===== config.mk =====
export PLATFORM = ihp-sg13g2
export DESIGN_NAME = regex_stream_ctrl_flat
export DESIGN_NICKNAME = d
export VERILOG_FILES = /design/src/rtl/regex_stream_ctrl_if.sv /design/src/rtl/regex_stream_ctrl.sv /design/src/flat_wrapper.sv
export SDC_FILE = /design/constraint.sdc
export NUM_CORES = 1
export LEC_CHECK = 0
export BUFFER_PORTS_ARGS = -buffer_cell sg13g2_buf_2
export CORE_MARGIN = 20
export CORE_UTILIZATION = 45
export CTS_BUF_LIST = sg13g2_buf_16
export CTS_CLUSTER_SIZE = 4
export DETAILED_ROUTE_END_ITERATION = 10
export GPL_TIMING_DRIVEN = 0
export HOLD_SLACK_MARGIN = 0.02
export PLACE_DENSITY = 0.8
export SYNTH_ARGS = -nofsm -noshare
export SYNTH_HDL_FRONTEND = slang
export SYNTH_SLANG_ARGS = --single-unit

===== constraint.sdc =====
create_clock -name clk -period 1.5 [get_ports clk]
set_input_delay 0.15 -clock clk [delete_from_list [all_inputs] [get_ports clk]]
set_output_delay 0.15 -clock clk [all_outputs]
set_load 0.01 [all_outputs]

===== src/rtl/regex_stream_ctrl_if.sv =====
// Stream/detector/result bundle for regex_stream_ctrl.
//   in_*      : upstream character stream (valid/ready handshake)
//   det_*     : per-character drive to, and response from, the regex detector
//   res_*     : downstream match report (valid/ready handshake)
//   done, timeout_err, char_count : stream status
// modport master : the controller side
// modport slave  : the environment (upstream, detector, downstream)
interface regex_stream_ctrl_if;
  logic        in_valid;
  logic        in_ready;
  logic [7:0]  in_char;
  logic        in_last;
  logic        det_reset;
  logic [7:0]  det_char;
  logic        det_last;
  logic        det_rdy;
  logic        det_match;
  logic [31:0] det_start;
  logic [31:0] det_end;
  logic        res_valid;
  logic        res_ready;
  logic [31:0] res_start;
  logic [31:0] res_end;
  logic        done;
  logic        timeout_err;
  logic [31:0] char_count;

  modport master (
    input  in_valid, in_char, in_last, det_rdy, det_match, det_start, det_end, res_ready,
    output in_ready, det_reset, det_char, det_last, res_valid, res_start, res_end,
           done, timeout_err, char_count
  );

  modport slave (
    output in_valid, in_char, in_last, det_rdy, det_match, det_start, det_end, res_ready,
    input  in_ready, det_reset, det_char, det_last, res_valid, res_start, res_end,
           done, timeout_err, char_count
  );
endinterface


===== src/rtl/regex_stream_ctrl.sv =====
// Sequences one character at a time through a regex detector: accepts a
// character, pulses det_reset for RESET_CYCLES, waits (bounded by TIMEOUT)
// for the detector verdict, forwards matches downstream and pulses done
// after the last character of a stream.
// Ports:
//   clk   : single clock, rising edge
//   reset : synchronous active-high reset
//   bus   : regex_stream_ctrl_if.master (stream in, detector, report out, status)
// Parameters:
//   RESET_CYCLES : det_reset high time per character, 1..15
//   TIMEOUT      : max WAIT cycles for det_rdy, 1..65535
module regex_stream_ctrl #(
  parameter int unsigned RESET_CYCLES = 2,
  parameter int unsigned TIMEOUT      = 255
) (
  input  logic                clk,
  input  logic                reset,
  regex_stream_ctrl_if.master bus
);

  typedef enum logic [2:0] {
    IDLE,
    PULSE,
    WAIT,
    REPORT,
    FINISH
  } state_t;

  localparam logic [3:0]  PULSE_LOAD = 4'(RESET_CYCLES);
  localparam logic [15:0] WAIT_LAST  = 16'(TIMEOUT - 1);

  state_t      state;
  logic [3:0]  pulse_cnt;
  logic [15:0] wait_cnt;

  // All outputs are registered; in_ready is raised on every transition into
  // IDLE so it is 1 throughout IDLE except the first cycle after reset.
  always_ff @(posedge clk) begin
    if (reset) begin
      state           <= IDLE;
      pulse_cnt       <= '0;
      wait_cnt        <= '0;
      bus.in_ready    <= 1'b0;
      bus.det_reset   <= 1'b1;
      bus.det_char    <= '0;
      bus.det_last    <= 1'b0;
      bus.res_valid   <= 1'b0;
      bus.res_start   <= '0;
      bus.res_end     <= '0;
      bus.done        <= 1'b0;
      bus.timeout_err <= 1'b0;
      bus.char_count  <= '0;
    end else begin
      // NOTE: state registers use non-blocking assignments so every branch
      // below reads the pre-edge values, regardless of statement order.
      bus.done <= 1'b0;
      unique case (state)
        IDLE: begin
          if (bus.in_ready && bus.in_valid) begin
            bus.det_char  <= bus.in_char;
            bus.det_last  <= bus.in_last;
            if (bus.char_count != '1) bus.char_count <= bus.char_count + 32'd1;
            pulse_cnt     <= PULSE_LOAD;
            bus.det_reset <= 1'b1;
            bus.in_ready  <= 1'b0;
            state         <= PULSE;
          end else begin
            bus.in_ready  <= 1'b1;
            bus.det_reset <= 1'b0;
          end
        end

        // det_rdy is deliberately not looked at here: the detector is still
        // being cleared and its outputs are meaningless.
        PULSE: begin
          if (pulse_cnt == 4'd1) begin
            bus.det_reset <= 1'b0;
            wait_cnt      <= '0;
            state         <= WAIT;
          end else begin
            pulse_cnt <= pulse_cnt - 4'd1;
          end
        end

        // A verdict arriving in the timeout cycle wins over the timeout.
        WAIT: begin
          wait_cnt <= wait_cnt + 16'd1;
          if (bus.det_rdy && bus.det_match) begin
            bus.res_start <= bus.det_start;
            bus.res_end   <= bus.det_end;
            bus.res_valid <= 1'b1;
            state         <= REPORT;
          end else if (bus.det_rdy || wait_cnt == WAIT_LAST) begin
            if (!bus.det_rdy) bus.timeout_err <= 1'b1;
            if (bus.det_last) begin
              bus.done <= 1'b1;
              state    <= FINISH;
            end else begin
              bus.in_ready <= 1'b1;
              state        <= IDLE;
            end
          end
        end

        REPORT: begin
          if (bus.res_ready) begin
            bus.res_valid <= 1'b0;
            if (bus.det_last) begin
              bus.done <= 1'b1;
              state    <= FINISH;
            end else begin
              bus.in_ready <= 1'b1;
              state        <= IDLE;
            end
          end
        end

        FINISH: begin
          bus.char_count <= '0;
          bus.in_ready   <= 1'b1;
          state          <= IDLE;
        end

        default: state <= IDLE;
      endcase
    end
  end

endmodule


===== src/flat_wrapper.sv =====
// flat-port wrapper written by rule: the top's interface ports become plain ports
module regex_stream_ctrl_flat 
#(
  parameter int unsigned RESET_CYCLES = 2,
  parameter int unsigned TIMEOUT      = 255
)
  (clk, reset, bus_in_valid, bus_in_char, bus_in_last, bus_det_rdy, bus_det_match, bus_det_start, bus_det_end, bus_res_ready, bus_in_ready, bus_det_reset, bus_det_char, bus_det_last, bus_res_valid, bus_res_start, bus_res_end, bus_done, bus_timeout_err, bus_char_count);
  regex_stream_ctrl_if bus_i ();
  input  logic clk;
  input  logic reset;
  input wire logic [$bits(bus_i.in_valid)-1:0] bus_in_valid;
  input wire logic [$bits(bus_i.in_char)-1:0] bus_in_char;
  input wire logic [$bits(bus_i.in_last)-1:0] bus_in_last;
  input wire logic [$bits(bus_i.det_rdy)-1:0] bus_det_rdy;
  input wire logic [$bits(bus_i.det_match)-1:0] bus_det_match;
  input wire logic [$bits(bus_i.det_start)-1:0] bus_det_start;
  input wire logic [$bits(bus_i.det_end)-1:0] bus_det_end;
  input wire logic [$bits(bus_i.res_ready)-1:0] bus_res_ready;
  output wire logic [$bits(bus_i.in_ready)-1:0] bus_in_ready;
  output wire logic [$bits(bus_i.det_reset)-1:0] bus_det_reset;
  output wire logic [$bits(bus_i.det_char)-1:0] bus_det_char;
  output wire logic [$bits(bus_i.det_last)-1:0] bus_det_last;
  output wire logic [$bits(bus_i.res_valid)-1:0] bus_res_valid;
  output wire logic [$bits(bus_i.res_start)-1:0] bus_res_start;
  output wire logic [$bits(bus_i.res_end)-1:0] bus_res_end;
  output wire logic [$bits(bus_i.done)-1:0] bus_done;
  output wire logic [$bits(bus_i.timeout_err)-1:0] bus_timeout_err;
  output wire logic [$bits(bus_i.char_count)-1:0] bus_char_count;
  assign bus_i.in_valid = bus_in_valid;
  assign bus_i.in_char = bus_in_char;
  assign bus_i.in_last = bus_in_last;
  assign bus_i.det_rdy = bus_det_rdy;
  assign bus_i.det_match = bus_det_match;
  assign bus_i.det_start = bus_det_start;
  assign bus_i.det_end = bus_det_end;
  assign bus_i.res_ready = bus_res_ready;
  assign bus_in_ready = bus_i.in_ready;
  assign bus_det_reset = bus_i.det_reset;
  assign bus_det_char = bus_i.det_char;
  assign bus_det_last = bus_i.det_last;
  assign bus_res_valid = bus_i.res_valid;
  assign bus_res_start = bus_i.res_start;
  assign bus_res_end = bus_i.res_end;
  assign bus_done = bus_i.done;
  assign bus_timeout_err = bus_i.timeout_err;
  assign bus_char_count = bus_i.char_count;
  regex_stream_ctrl #(.RESET_CYCLES(RESET_CYCLES), .TIMEOUT(TIMEOUT)) u_core (.clk(clk), .reset(reset), .bus(bus_i));
endmodule

* After elaboration in Yosys (flattened, before gate mapping) *
Index checks and enable logic that the tools add are counted.

word-level totals
  register bits after elaboration = 133
  input port bits = 79
  output and inout port bits = 110

operators by class
  add/sub/neg operators = 3
  eq/ne operators = 16
  muxes and demuxes = 32
  bitwise gates (word level) = 2
  reduce and logical (&&, ||, !) cells = 19

operators by type and width
  cell                   number
  $mux 32                2
  $pmux 32 s2            1
  $add 32x1->32 const B  1
  $ne 32x32->1 const B   1
  $pmux 16 s2            1
  $mux 3                 6
  $add 16x1->16 const B  1
  $eq 16x8->1 const B    1
  $mux 16                1
  $mux 1                 13
  $pmux 3 s4             1
  $reduce_and 4->1       3
  $ne 2x1->1 const B     5
  $reduce_and 3->1       3
  $mux 4                 2
  $pmux 4 s2             1
  $reduce_and 2->1       4
  $reduce_bool 2->1      4
  $eq 3x2->1 const B     2
  $ne 2x2->1 const B     3
  $pmux 1 s2             3
  $eq 4x1->1 const B     1
  $pmux 1 s4             1
  $reduce_bool 4->1      1
  other kinds (8)        10

* Depth between registers and ports, before layout *
Gate-level depths: netlist (run 1).

  depth after elaboration = 5
  mapped depth = 9

* Least setup slack after synthesis (run 1) *
OpenSTA, ideal clock, no wires.

  path kind = register -> register
  start = register, netlist name u_core.bus.char_count[0]
  end = register, netlist name u_core.bus.char_count[25]
  arrival = 1.306 ns
  required time = 1.374 ns
  setup slack = 0.067 ns
  cell stages (with the launch flop) = 10
  path through = dfrbpq_1 > buf_8 > nand4_1 > or3_1 > buf_4 > or3_2 > buf_1 > buf_4 > or3_1 > a21oi_1

between the ends
  word-level cells in the longest chain between the ends = 4
  elaborated cells on any way between the ends = 7

RTL lines
  element        line                     RTL
  $add 32x1->32  regex_stream_ctrl.sv:62  if (bus.char_count != '1) bus.char_count <= bus.char_count + 32'd1;
  $mux 32        regex_stream_ctrl.sv:62
  $mux 32        regex_stream_ctrl.sv:59  if (bus.in_ready && bus.in_valid) begin
  $pmux 32 s2    regex_stream_ctrl.sv:57  unique case (state)

Parallel ways exist; a longest one is shown, timed or not. The select of a mux whose other input is x is not followed.
A chain may end at the register's enable or synchronous reset.

* Worst setup path in the final report (run 1) *
  start = register, netlist name u_core.bus.char_count[16]
  end = register, netlist name u_core.bus.char_count[26]

between the ends
  word-level cells in the longest chain between the ends = 4
  elaborated cells on any way between the ends = 7

RTL lines
  element        line
  $add 32x1->32  regex_stream_ctrl.sv:62
  $mux 32        regex_stream_ctrl.sv:62
  $mux 32        regex_stream_ctrl.sv:59
  $pmux 32 s2    regex_stream_ctrl.sv:57

Parallel ways exist; a longest one is shown, timed or not. The select of a mux whose other input is x is not followed.

==> results.toml, run 1 <==
[synth]
synthTopCellsByArea = "dfrbpq_1 55%, nand2_1 10%, a21oi_1 8.9%, nor2_1 2.7%, buf_1 1.9%"
synthSimpleGateAreaFrac = 0.269
postSynthAreaPerCell_um2 = 16.4
synth.ff_latch_count = 133
synth_top_area_cell = "dfrbpq_1"
ys_seq_area_frac = 0.553
synth_warnings = 1
synthMuxAreaShare = 0.0108
synth_xor_xnor_area_share = 0.00739
synth_comb_area_leader = "simple AND/OR/NAND/NOR gates"
yosysTopAreaCellShare = 0.553
synth_area_um2 = 11800
synth_cells = 720
synth.distinct_cells = 35
synth_compound_area_frac = 0.118

[setup_path]
crit_required_ps = 1650
crit_chain = "and4_2 -> nand4_1 -> or3_2 -> buf_8 -> buf_4 -> or3_1 -> a21oi_2"
critPathCaptureType = "flip-flop"
cpPeakStageDelay_ps = 260
crit_slowest_cell = "or3_2"
cp-start-kind = "flip-flop"
arrival_ps = 1610
critical_path_class = "reg -> reg"
crit_fanout = 8

[place]
portBuffers = 187
post-place-ws_ps = -533
gp_congestion = 0.608
dp_hpwl_mm = 22.2

[floorplan]
die_w_um = 202
io_pins = 189
core_area_um2 = 25600
num_tap_cells = 0
die-area_um2 = 40700
start_util = 0.460
row_count = 42
fp.dieH_um = 202

[clock_tree]
max-clock-path-buffers = 3
cts_buffers = 49
cts.sinks = 133
htreeDepth = 5
path_clk_slew_ps = 20
clkLatencyLatePin_ps = 290
cts_tree = "built"
clockRootBuffer = "buf_16"

[grt]
overflow = 0
grt_antenna_before_repair = 0
grt_usage = 0.101
grt_pass1_vias = 6492
grt_pass1_wl_mm = 47.1
grt_max_degree = 17

[pwr]
peakVddDrop_mv = 14.0
leakage_nw = 645
p_per_area_nw_per_um2 = 654

[drt]
viasPerCell = 5.64
metal3_length_mm = 12.4
drtIter0Drc = 412
firstDrtPassIters = 4
routed-via-count = 6624
routedWlPerCell_um = 26.5
metal2Wirelength_mm = 16.7
ant_nets = 0
dr_wl_metal4_mm = 2.07
route.detailed.drc = 0
totalWireLength_mm = 31.2

[run]
maxCapViolCount = 0

[layout]
nFillCells = 1100
drive_gt1_frac = 0.266
final_common_cell = "buf_2"
nets = 1251
final_cell_mix = "208 x buf_2, 168 x nand2_1, 133 x tiehi, 128 x dfrbpq_1, 110 x a21oi_1"
antenna_cells = 0
final_util = 0.697
area_delta_synth_final_pct = 51.5

[sta]
slew_headroom = 0.843
worstMarginPinSlew_ps = 395
hold_viol = 0
fin_ws_ps = 41.1
fin_skew_ps = 8.67
final_max_slew_viol_count = 0
setup_violations = 0
post-route-min-period_ps = 1460
drv_fanout = 1
min_period_over_period = 0.973
max_freq_mhz = 685

[hold_path]
hp-class = "in -> reg"

[status]
run_status = "finished with violations"
violations = "max-fanout violations"
layout make-up:
cell class / count / area [µm²] / share of cell area
sequential: 133 / 6520 / 0.365
clock buffer: 49 / 2220 / 0.124
timing repair buffer: 272 / 2750 / 0.154
multi-input combinational: 530 / 4850 / 0.271
clock inverter: 5 / 27.2 / 0.00152
tie: 133 / 965 / 0.0541
inverter: 9 / 49.0 / 0.00274
buffer: 44 / 470 / 0.0263
worst max-delay path: cells and delay by family, from the launching register on:
kind	cells	cell delay, ps
AND/OR/NAND/NOR	4	840
buffers and inverters	2	180
AO/OA/AOI/OAI	1	90
flip-flops	1	210
layer usage:
| layer | vias to the layer above | part of all wire | track usage |
|---|---|---|---|
| Metal1 | 3344 | - | - |
| Metal2 | 2988 | 0.54 | 0.270 |
| Metal3 | 292 | 0.40 | 0.143 |
| Metal4 | 0 | 0.066 | 0.00538 |
| Metal5 | - | 0 | 0 |
where the power goes:
part | switching, mW | internal [mW]
Sequential | 0.0319 | 4.89
Combinational | 0.243 | 0.197
Clock | 1.58 | 4.73
Total | 1.86 | 9.82
path summary, 6_finish.rpt:
check / start / endpoint / slack [ps] / depth (start not counted)
min reg2reg: u_core.bus.det_char[4] / u_core.bus.det_char[4] / 300 / 2
max reg2reg: u_core.bus.char_count[16] / u_core.bus.char_count[26] / 40 / 7
min: bus_det_end[18] / u_core.bus.res_end[18] / 40 / 3
max: u_core.bus.char_count[16] / u_core.bus.char_count[26] / 40 / 7
flip-flops by register name, summed over array words and instances, names as in the netlist:
| signal | flops |
|---|---|
| u_core.bus.det_char | 8 |
| u_core.bus.in_ready | 1 |
| u_core.pulse_cnt | 4 |
| u_core.bus.det_last | 1 |
| u_core.bus.res_valid | 1 |
| u_core.bus.res_start | 32 |
| u_core.bus.done | 1 |
| u_core.bus.det_reset | 1 |
| u_core.wait_cnt | 16 |
| u_core.bus.res_end | 32 |
| u_core.bus.timeout_err | 1 |
| u_core.state | 3 |
| u_core.bus.char_count | 32 |
stage by stage:
| stage | TNS, ps | std cells | hold slack, ps | total power, mW | instance area [µm²] |
|---|---|---|---|---|---|
| floorplan | 0 | 852 | 256 | 5.14 | 12700 |
| global route | -193 | 1175 | 20.9 | 11.9 | 17900 |
| global placement | -1930 | 1039 | 274 | 5.30 | 14400 |
| finish | 0 | 1175 | 36.5 | 11.7 | 17900 |
| detailed placement | -28420 | 1076 | 288 | 5.32 | 14700 |
| CTS | 0 | 1159 | 20.4 | 11.7 | 17500 |
synthesized netlist by cell type:
master	n
nor3_2	1
a22oi_1	3
and4_1	4
nand4_1	13
inv_1	9
buf_1	31
nor2_2	1
and4_2	3
nor4_1	8
or3_1	9
nor3_1	23
buf_2	10
nor4_2	3
and3_1	7
nand3_1	23
xor2_1	1
xnor2_1	5
nor2_1	44
dfrbpq_1	133
or3_2	2
nor2b_1	10
a21oi_1	115
buf_4	3
mux2_1	7
nand2_1	170
buf_8	3
or2_1	8
or2_2	1
nand3b_1	6
o21ai_1	24
a221oi_1	6
tiehi	1
nand2b_1	15
a21o_1	1
and2_1	17
kinds of logic (layout without fill, tap and decap cells):
family	count (synthesis)	after routing
other cells	1	133
xor+xnor	6	6
simple gates	368	368
flops	133	133
compound gates	149	149
mux	7	7
buf+inv	56	379
what timing repair did:
action / 4_1_cts / 5_1_grt
setup buffers: 12 / 16
hold buffers: 19 / 2
gates resized for setup: 36 / 40
endpoints found under the hold margin: 19 / 2
pin swaps: 7 / 16
cloned: 0 / 0
endpoints found under the setup margin: 102 / 85
Note: power is estimated with default switching activity, not from simulation.
==> run 2: changes to the inputs <==
--- a/config.mk
+++ b/config.mk
@@ -5,6 +5,7 @@
 export SDC_FILE = /design/constraint.sdc
 export NUM_CORES = 1
 export LEC_CHECK = 0
+export ABC_AREA = 1
 export BUFFER_PORTS_ARGS = -buffer_cell sg13g2_buf_2
 export CORE_MARGIN = 20
 export CORE_UTILIZATION = 45
@@ -14,6 +15,7 @@
 export GPL_TIMING_DRIVEN = 0
 export HOLD_SLACK_MARGIN = 0.02
 export PLACE_DENSITY = 0.8
+export SLEW_MARGIN = 5
 export SYNTH_ARGS = -nofsm -noshare
 export SYNTH_HDL_FRONTEND = slang
 export SYNTH_SLANG_ARGS = --single-unit
==> run 2 against run 1 <==
  * The run ends with max-fanout violations, negative setup slack unresolved
  * Maximum frequency is 55% lower
  * Setup slack worse by 1800 ps
  * Cell count is 8.9% higher
  * Non-clock buffer count is 70 higher
  * Clock skew is 2.0 ps lower
  * Via count is 13% higher
  * Die area is 1.0% lower
  * Design area is 4.7% higher
  * First-iteration DRC count is 60% higher
  * Core utilization is 5.5 points higher
==> results.toml, run 2 <==
[layout]
final_util = 0.753
top_regs = "u_core.bus.char_count x32, u_core.bus.res_end x32, u_core.bus.res_start x32"
area_delta_synth_final_pct = 60.8
final_cell_mix = "204 x buf_2, 154 x inv_1, 133 x tiehi, 127 x dfrbpq_1, 106 x buf_1"
nets = 1353
final_common_cell = "buf_2"
fin_cells = 1280
drive_gt1_frac = 0.279
final_cell_area_um2 = 18700
antenna_cells = 0

[clock_tree]
max-clock-path-buffers = 3
cts_buffers = 49
htreeDepth = 5
clockRootBuffer = "buf_16"
clkLatencyLatePin_ps = 290
cts_tree = "built"
path_clk_slew_ps = 20
cts.sinks = 133

[sta]
setup_violations = 41
worstMarginPinSlew_ps = 517
final_max_slew_viol_count = 0
fin_ws_ps = -1710
drv_fanout = 1
fin_skew_ps = 6.64
min_period_over_period = 2.14
grt_setup_unrepaired = "yes"
slew_headroom = 0.794
hold_viol = 0
post-route-min-period_ps = 3210
max_freq_mhz = 311

[drt]
routed-via-count = 7455
totalWireLength_mm = 38.3
firstDrtPassIters = 4
route.detailed.drc = 0
routedWlPerCell_um = 29.9
ant_nets = 0
drtIter0Drc = 660
viasPerCell = 5.82

[place]
portBuffers = 187
dp_hpwl_mm = 21.7
placed_area_um2 = 14600
gp_congestion = 0.617
place_inst = 1098

[pwr]
p_clk_frac = 0.467
pwr-share-comb = 0.136
p_total_mw = 13.7
seqPwrFrac = 0.398
p_per_area_nw_per_um2 = 732
peakVddDrop_mv = 24.2
p_int_mw = 10.9
leakage_nw = 584
switchingPower_mw = 2.81
p_sw_frac = 0.205

[setup_path]
crit_required_ps = 1660
cp-start-kind = "flip-flop"
critPathCaptureType = "flip-flop"
path_buf_inv = 29
cp_top_family = "buffers and inverters"
cpMostUsedCell = "buf_1"
arrival_ps = 3370
crit_slowest_cell = "dfrbpq_2"
crit_fanout = 3
cpPeakStageDelay_ps = 200
critical_path_class = "reg -> reg"

[synth]
yosysTopAreaCellShare = 0.560
synth_most_common_cell = "inv_1"
synth_commonest_cells = "157 x inv_1, 133 x dfrbpq_1, 107 x a21oi_1, 99 x o21ai_1, 62 x nand2_1"
synthTopCellsByArea = "dfrbpq_1 56%, a21oi_1 8.3%, o21ai_1 7.7%, inv_1 7.4%, nand2_1 3.9%"
synth_top_area_cell = "dfrbpq_1"
synth_warnings = 1
synth.distinct_cells = 32
synth_area_um2 = 11600
ys.flop_type = "dfrbpq_1"
synth_cells = 744
synth.ff_latch_count = 133
ys_seq_area_frac = 0.560
postSynthAreaPerCell_um2 = 15.6

[grt]
grt_pass1_vias = 6560
overflow = 0
grt_max_degree = 17
grt_usage = 0.106
grt_pass1_wl_mm = 47.7
grt_antenna_before_repair = 0

[floorplan]
row_count = 41
start_util = 0.468
die_w_um = 201
core_area_um2 = 24800
die-area_um2 = 40300
num_tap_cells = 0
io_pins = 189
fp.dieH_um = 201

[hold_path]
hp-class = "in -> reg"

[run]
maxCapViolCount = 0

[status]
run_status = "finished with violations"
violations = "max-fanout violations, negative setup slack"
==> run 2: cell count changes in the layout (fill, tap and decap cells not counted), sizes merged, moves of 12 or more <==
cell         change
inv            +154
and2            -16
o21ai           +75
dlygate4sd3     +32
nand2b          -12
buf             +38
nand2          -105
==> run 2: metrics by stage <==
step	setup TNS, ps	setup WS (ps)	hold slack, ps
finish	-48590	-1710	59.8
global route	-56350	-1840	-3.02
CTS	-53620	-1410	20.3
detailed placement	-76130	-1790	279
global placement	-59730	-1560	276
floorplan	-31770	-1040	249
==> run 2: power groups by stage <==
stage	registers [mW]	clock network (mW)	logic, mW
after CTS	5.42	6.36	1.62
after global placement	5.44	0	1.34
final	5.45	6.39	1.86
after global routing	5.46	6.61	1.99
after detailed placement	5.45	0	1.42
after floorplan	5.47	0	0.820
==> run 2: cell families after synthesis <==
logic type	Yosys count	share of synthesized area
AOI/OAI and AO/OA	226	0.185
xor gates and xnor gates	1	0.00125
DFF	133	0.560
and+or+nand+nor	184	0.135
buffers and inverters	199	0.118
other	1	0.000624
==> run 2: final timing paths <==
path	to	startpoint	slack (ps)	cells after the start
worst min register to register	u_core.bus.det_char[3]	u_core.bus.det_char[3]	280	2
worst max register to register	u_core.bus.char_count[7]	u_core.bus.char_count[0]	-1710	36
worst min-delay path	u_core.bus.res_start[11]	bus_det_start[11]	60	3
worst max-delay path	u_core.bus.char_count[7]	u_core.bus.char_count[0]	-1710	36
==> run 2: repair_timing <==
item,CTS,global route
gates resized for setup,35,54
setup buffers,5,73
endpoints found under the hold margin,38,15
pin swaps,8,35
setup endpoints to repair,110,112
hold buffers,38,15
==> run 2: per-layer routing <==
layer | routed length (µm) | vias to the layer above | GRT usage
Metal1 | - | 3445 | -
Metal2 | 18900 | 3492 | 0.271
Metal3 | 15100 | 505 | 0.160
Metal4 | 4190 | 13 | 0.00576
Metal5 | 68 | - | 0
==> run 2: area by class of cell <==
type / count / area, µm²
clock inverters: 8 / 43.5
fillers: 914 / 6150
flip-flops and latches: 133 / 6530
repair buffers: 349 / 3670
clock buffers: 49 / 2220
inverters: 160 / 907
multi-input cells: 411 / 3890
plain buffers: 37 / 470
tie cells: 133 / 965
==> run 2: worst reg2reg max path: cells and delay by family (launching register included) <==
| kind | cells | stage delay, ps |
|---|---|---|
| buffers and inverters | 29 | 2190 |
| AOI/OAI and AO/OA | 1 | 80 |
| and+or+nand+nor | 6 | 610 |
| DFF | 1 | 200 |
==> run 3: changes to the inputs <==
--- a/config.mk
+++ b/config.mk
@@ -7,14 +7,17 @@
 export LEC_CHECK = 0
 export ABC_AREA = 1
 export BUFFER_PORTS_ARGS = -buffer_cell sg13g2_buf_2
+export CAP_MARGIN = 25
+export CELL_PAD_IN_SITES_DETAIL_PLACEMENT = 1
+export CELL_PAD_IN_SITES_GLOBAL_PLACEMENT = 2
 export CORE_MARGIN = 20
-export CORE_UTILIZATION = 45
+export CORE_UTILIZATION = 34
 export CTS_BUF_LIST = sg13g2_buf_16
 export CTS_CLUSTER_SIZE = 4
 export DETAILED_ROUTE_END_ITERATION = 10
 export GPL_TIMING_DRIVEN = 0
 export HOLD_SLACK_MARGIN = 0.02
-export PLACE_DENSITY = 0.8
+export PLACE_DENSITY = 0.91
 export SLEW_MARGIN = 5
 export SYNTH_ARGS = -nofsm -noshare
 export SYNTH_HDL_FRONTEND = slang
==> run 3 against run 2 <==
  * The flow still finishes with violations (max-fanout violations, negative setup slack)
  * Critical path depth down 12
  * First-iteration DRC count shrank 53%
  * Total power grew 0.72%
  * Highest routed layer unchanged
==> results.toml, run 3 (same netlist as run 2, synthesis figures left out) <==
[sta]
fin_ws_ps = -1320
slew_headroom = 0.797
setup_violations = 40
final_max_slew_viol_count = 0
worstMarginPinSlew_ps = 510
max_freq_mhz = 354
hold_viol = 0
drv_fanout = 1
grt_setup_unrepaired = "yes"
fin_skew_ps = 16.6
post-route-min-period_ps = 2820
min_period_over_period = 1.88

[layout]
final_common_cell = "buf_2"
layout.area.seq_um2 = 6530
final_cell_mix = "215 x buf_2, 150 x inv_1, 133 x tiehi, 125 x buf_1, 125 x dfrbpq_1"
drive_gt1_frac = 0.293
nets = 1397
fin_cells = 1323
multi_input_area_um2 = 3930
final_util = 0.577
antenna_cells = 0
top_regs = "u_core.bus.char_count x32, u_core.bus.res_end x32, u_core.bus.res_start x32"
area_delta_synth_final_pct = 66.0
nFillCells = 2247

[grt]
grt_antenna_before_repair = 0
overflow = 0
grt_usage = 0.100
grt_pass1_wl_mm = 57.5
grt_pass1_vias = 7494
grt_max_degree = 17

[setup_path]
startpoint = "u_core.bus.char_count[3]"
timing.rr.start = "u_core.bus.char_count[3]"
critPathCaptureType = "flip-flop"
cp-start-kind = "flip-flop"
crit_required_ps = 1650
arrival_ps = 2970
crit_fanout = 5
critical_path_class = "reg -> reg"

[floorplan]
fp.dieH_um = 225
die_w_um = 225
row_count = 48
die-area_um2 = 50600
start_util = 0.348
num_tap_cells = 0
io_pins = 189
core_area_um2 = 33400

[pwr]
p_per_area_nw_per_um2 = 714
leakage_nw = 905
p_total_mw = 13.8
peakVddDrop_mv = 9.38

[drt]
drtIter0Drc = 312
route.detailed.drc = 0
metal3_length_mm = 15.9
dr_wl_metal4_mm = 1.62
routedWlPerCell_um = 30.2
ant_nets = 0
metal2Wirelength_mm = 22.5
totalWireLength_mm = 40.0
viasPerCell = 5.33
firstDrtPassIters = 5
routed-via-count = 7048

[hold_path]
hp-start = "bus_det_start[3]"
hp-class = "in -> reg"

[clock_tree]
clkLatencyLatePin_ps = 300
path_clk_slew_ps = 20
clockRootBuffer = "buf_16"
cts.sinks = 133
htreeDepth = 5
max-clock-path-buffers = 3
cts_tree = "built"
cts_buffers = 49

[place]
gp_congestion = 0.600
dp_hpwl_mm = 23.7
portBuffers = 187
place_inst = 1098

[run]
maxCapViolCount = 0

[status]
run_status = "finished with violations"
violations = "max-fanout violations, negative setup slack"
-- run 3: cell types whose count changed in the layout (fill, tap and decap cells not counted), sizes merged --
cell and delta:
inv -1, dlygate4sd3 +6, buf +38
-- run 3: power breakdown --
| part | internal (mW) | switching, mW | total, mW |
|---|---|---|---|
| Combinational | 0.908 | 1.04 | 1.95 |
| Clock | 4.74 | 1.66 | 6.40 |
| Sequential | 5.29 | 0.145 | 5.44 |
-- run 3: metrics by stage --
step                TNS [ps]  setup WS (ps)  area (µm²)  hold slack, ps
floorplan             -31770          -1040       12600             249
global placement      -67270          -1620       14300             275
detailed placement    -85630          -1840       14600             281
CTS                   -39710          -1260       19000            20.5
global route          -50740          -1570       19300            17.8
finish                -42770          -1320       19300            43.5
-- run 3: worst max-delay path, cell delays in order, from the launching register on --
cell	delay, ps
dfrbpq_2	190
inv_1	40
nor3_2	100
nand4_1	100
buf_2	110
nor3_2	100
nand4_1	160
buf_1	130
nor3_2	120
buf_1	100
nand4_1	160
nor3_2	130
nand4_1	170
nor3_2	130
nand4_1	160
nor3_2	110
nand4_1	110
buf_4	110
nand2_2	50
buf_16	90
buf_16	70
buf_2	70
buf_8	70
nand2_1	40
a21oi_1	60
-- run 3: cell type report --
class / count / share of cell area
Clock buffer: 49 / 0.115
Sequential cell: 133 / 0.338
Buffer: 38 / 0.0283
Tie cell: 133 / 0.0500
Inverter: 160 / 0.0475
Clock inverter: 7 / 0.00197
Timing Repair Buffer: 392 / 0.215
Multi-Input combinational cell: 411 / 0.203
-- run 3: worst paths after layout --
kind	slack, ps	cells past startpoint	to
worst max-delay path	-1320	24	u_core.bus.char_count[24]
worst min-delay path	40	3	u_core.bus.res_start[3]
worst max register to register	-1320	24	u_core.bus.char_count[24]
worst min register to register	290	2	u_core.bus.det_char[0]
-- run 3: what timing repair did --
action	in CTS	in global routing
hold buffers	48	11
endpoints found under the setup margin	112	116
hold endpoints to repair	48	11
gates resized for setup	56	81
pin swaps	30	38
setup buffers	166	23
-- run 3: routing by layer --
| metal | up-vias | global-route usage | share of wire |
|---|---|---|---|
| Metal1 | 3534 | - | - |
| Metal2 | 3338 | 0.269 | 0.56 |
| Metal3 | 174 | 0.142 | 0.40 |
| Metal4 | 2 | 0.00544 | 0.040 |
| Metal5 | - | 0 | 0.000050 |
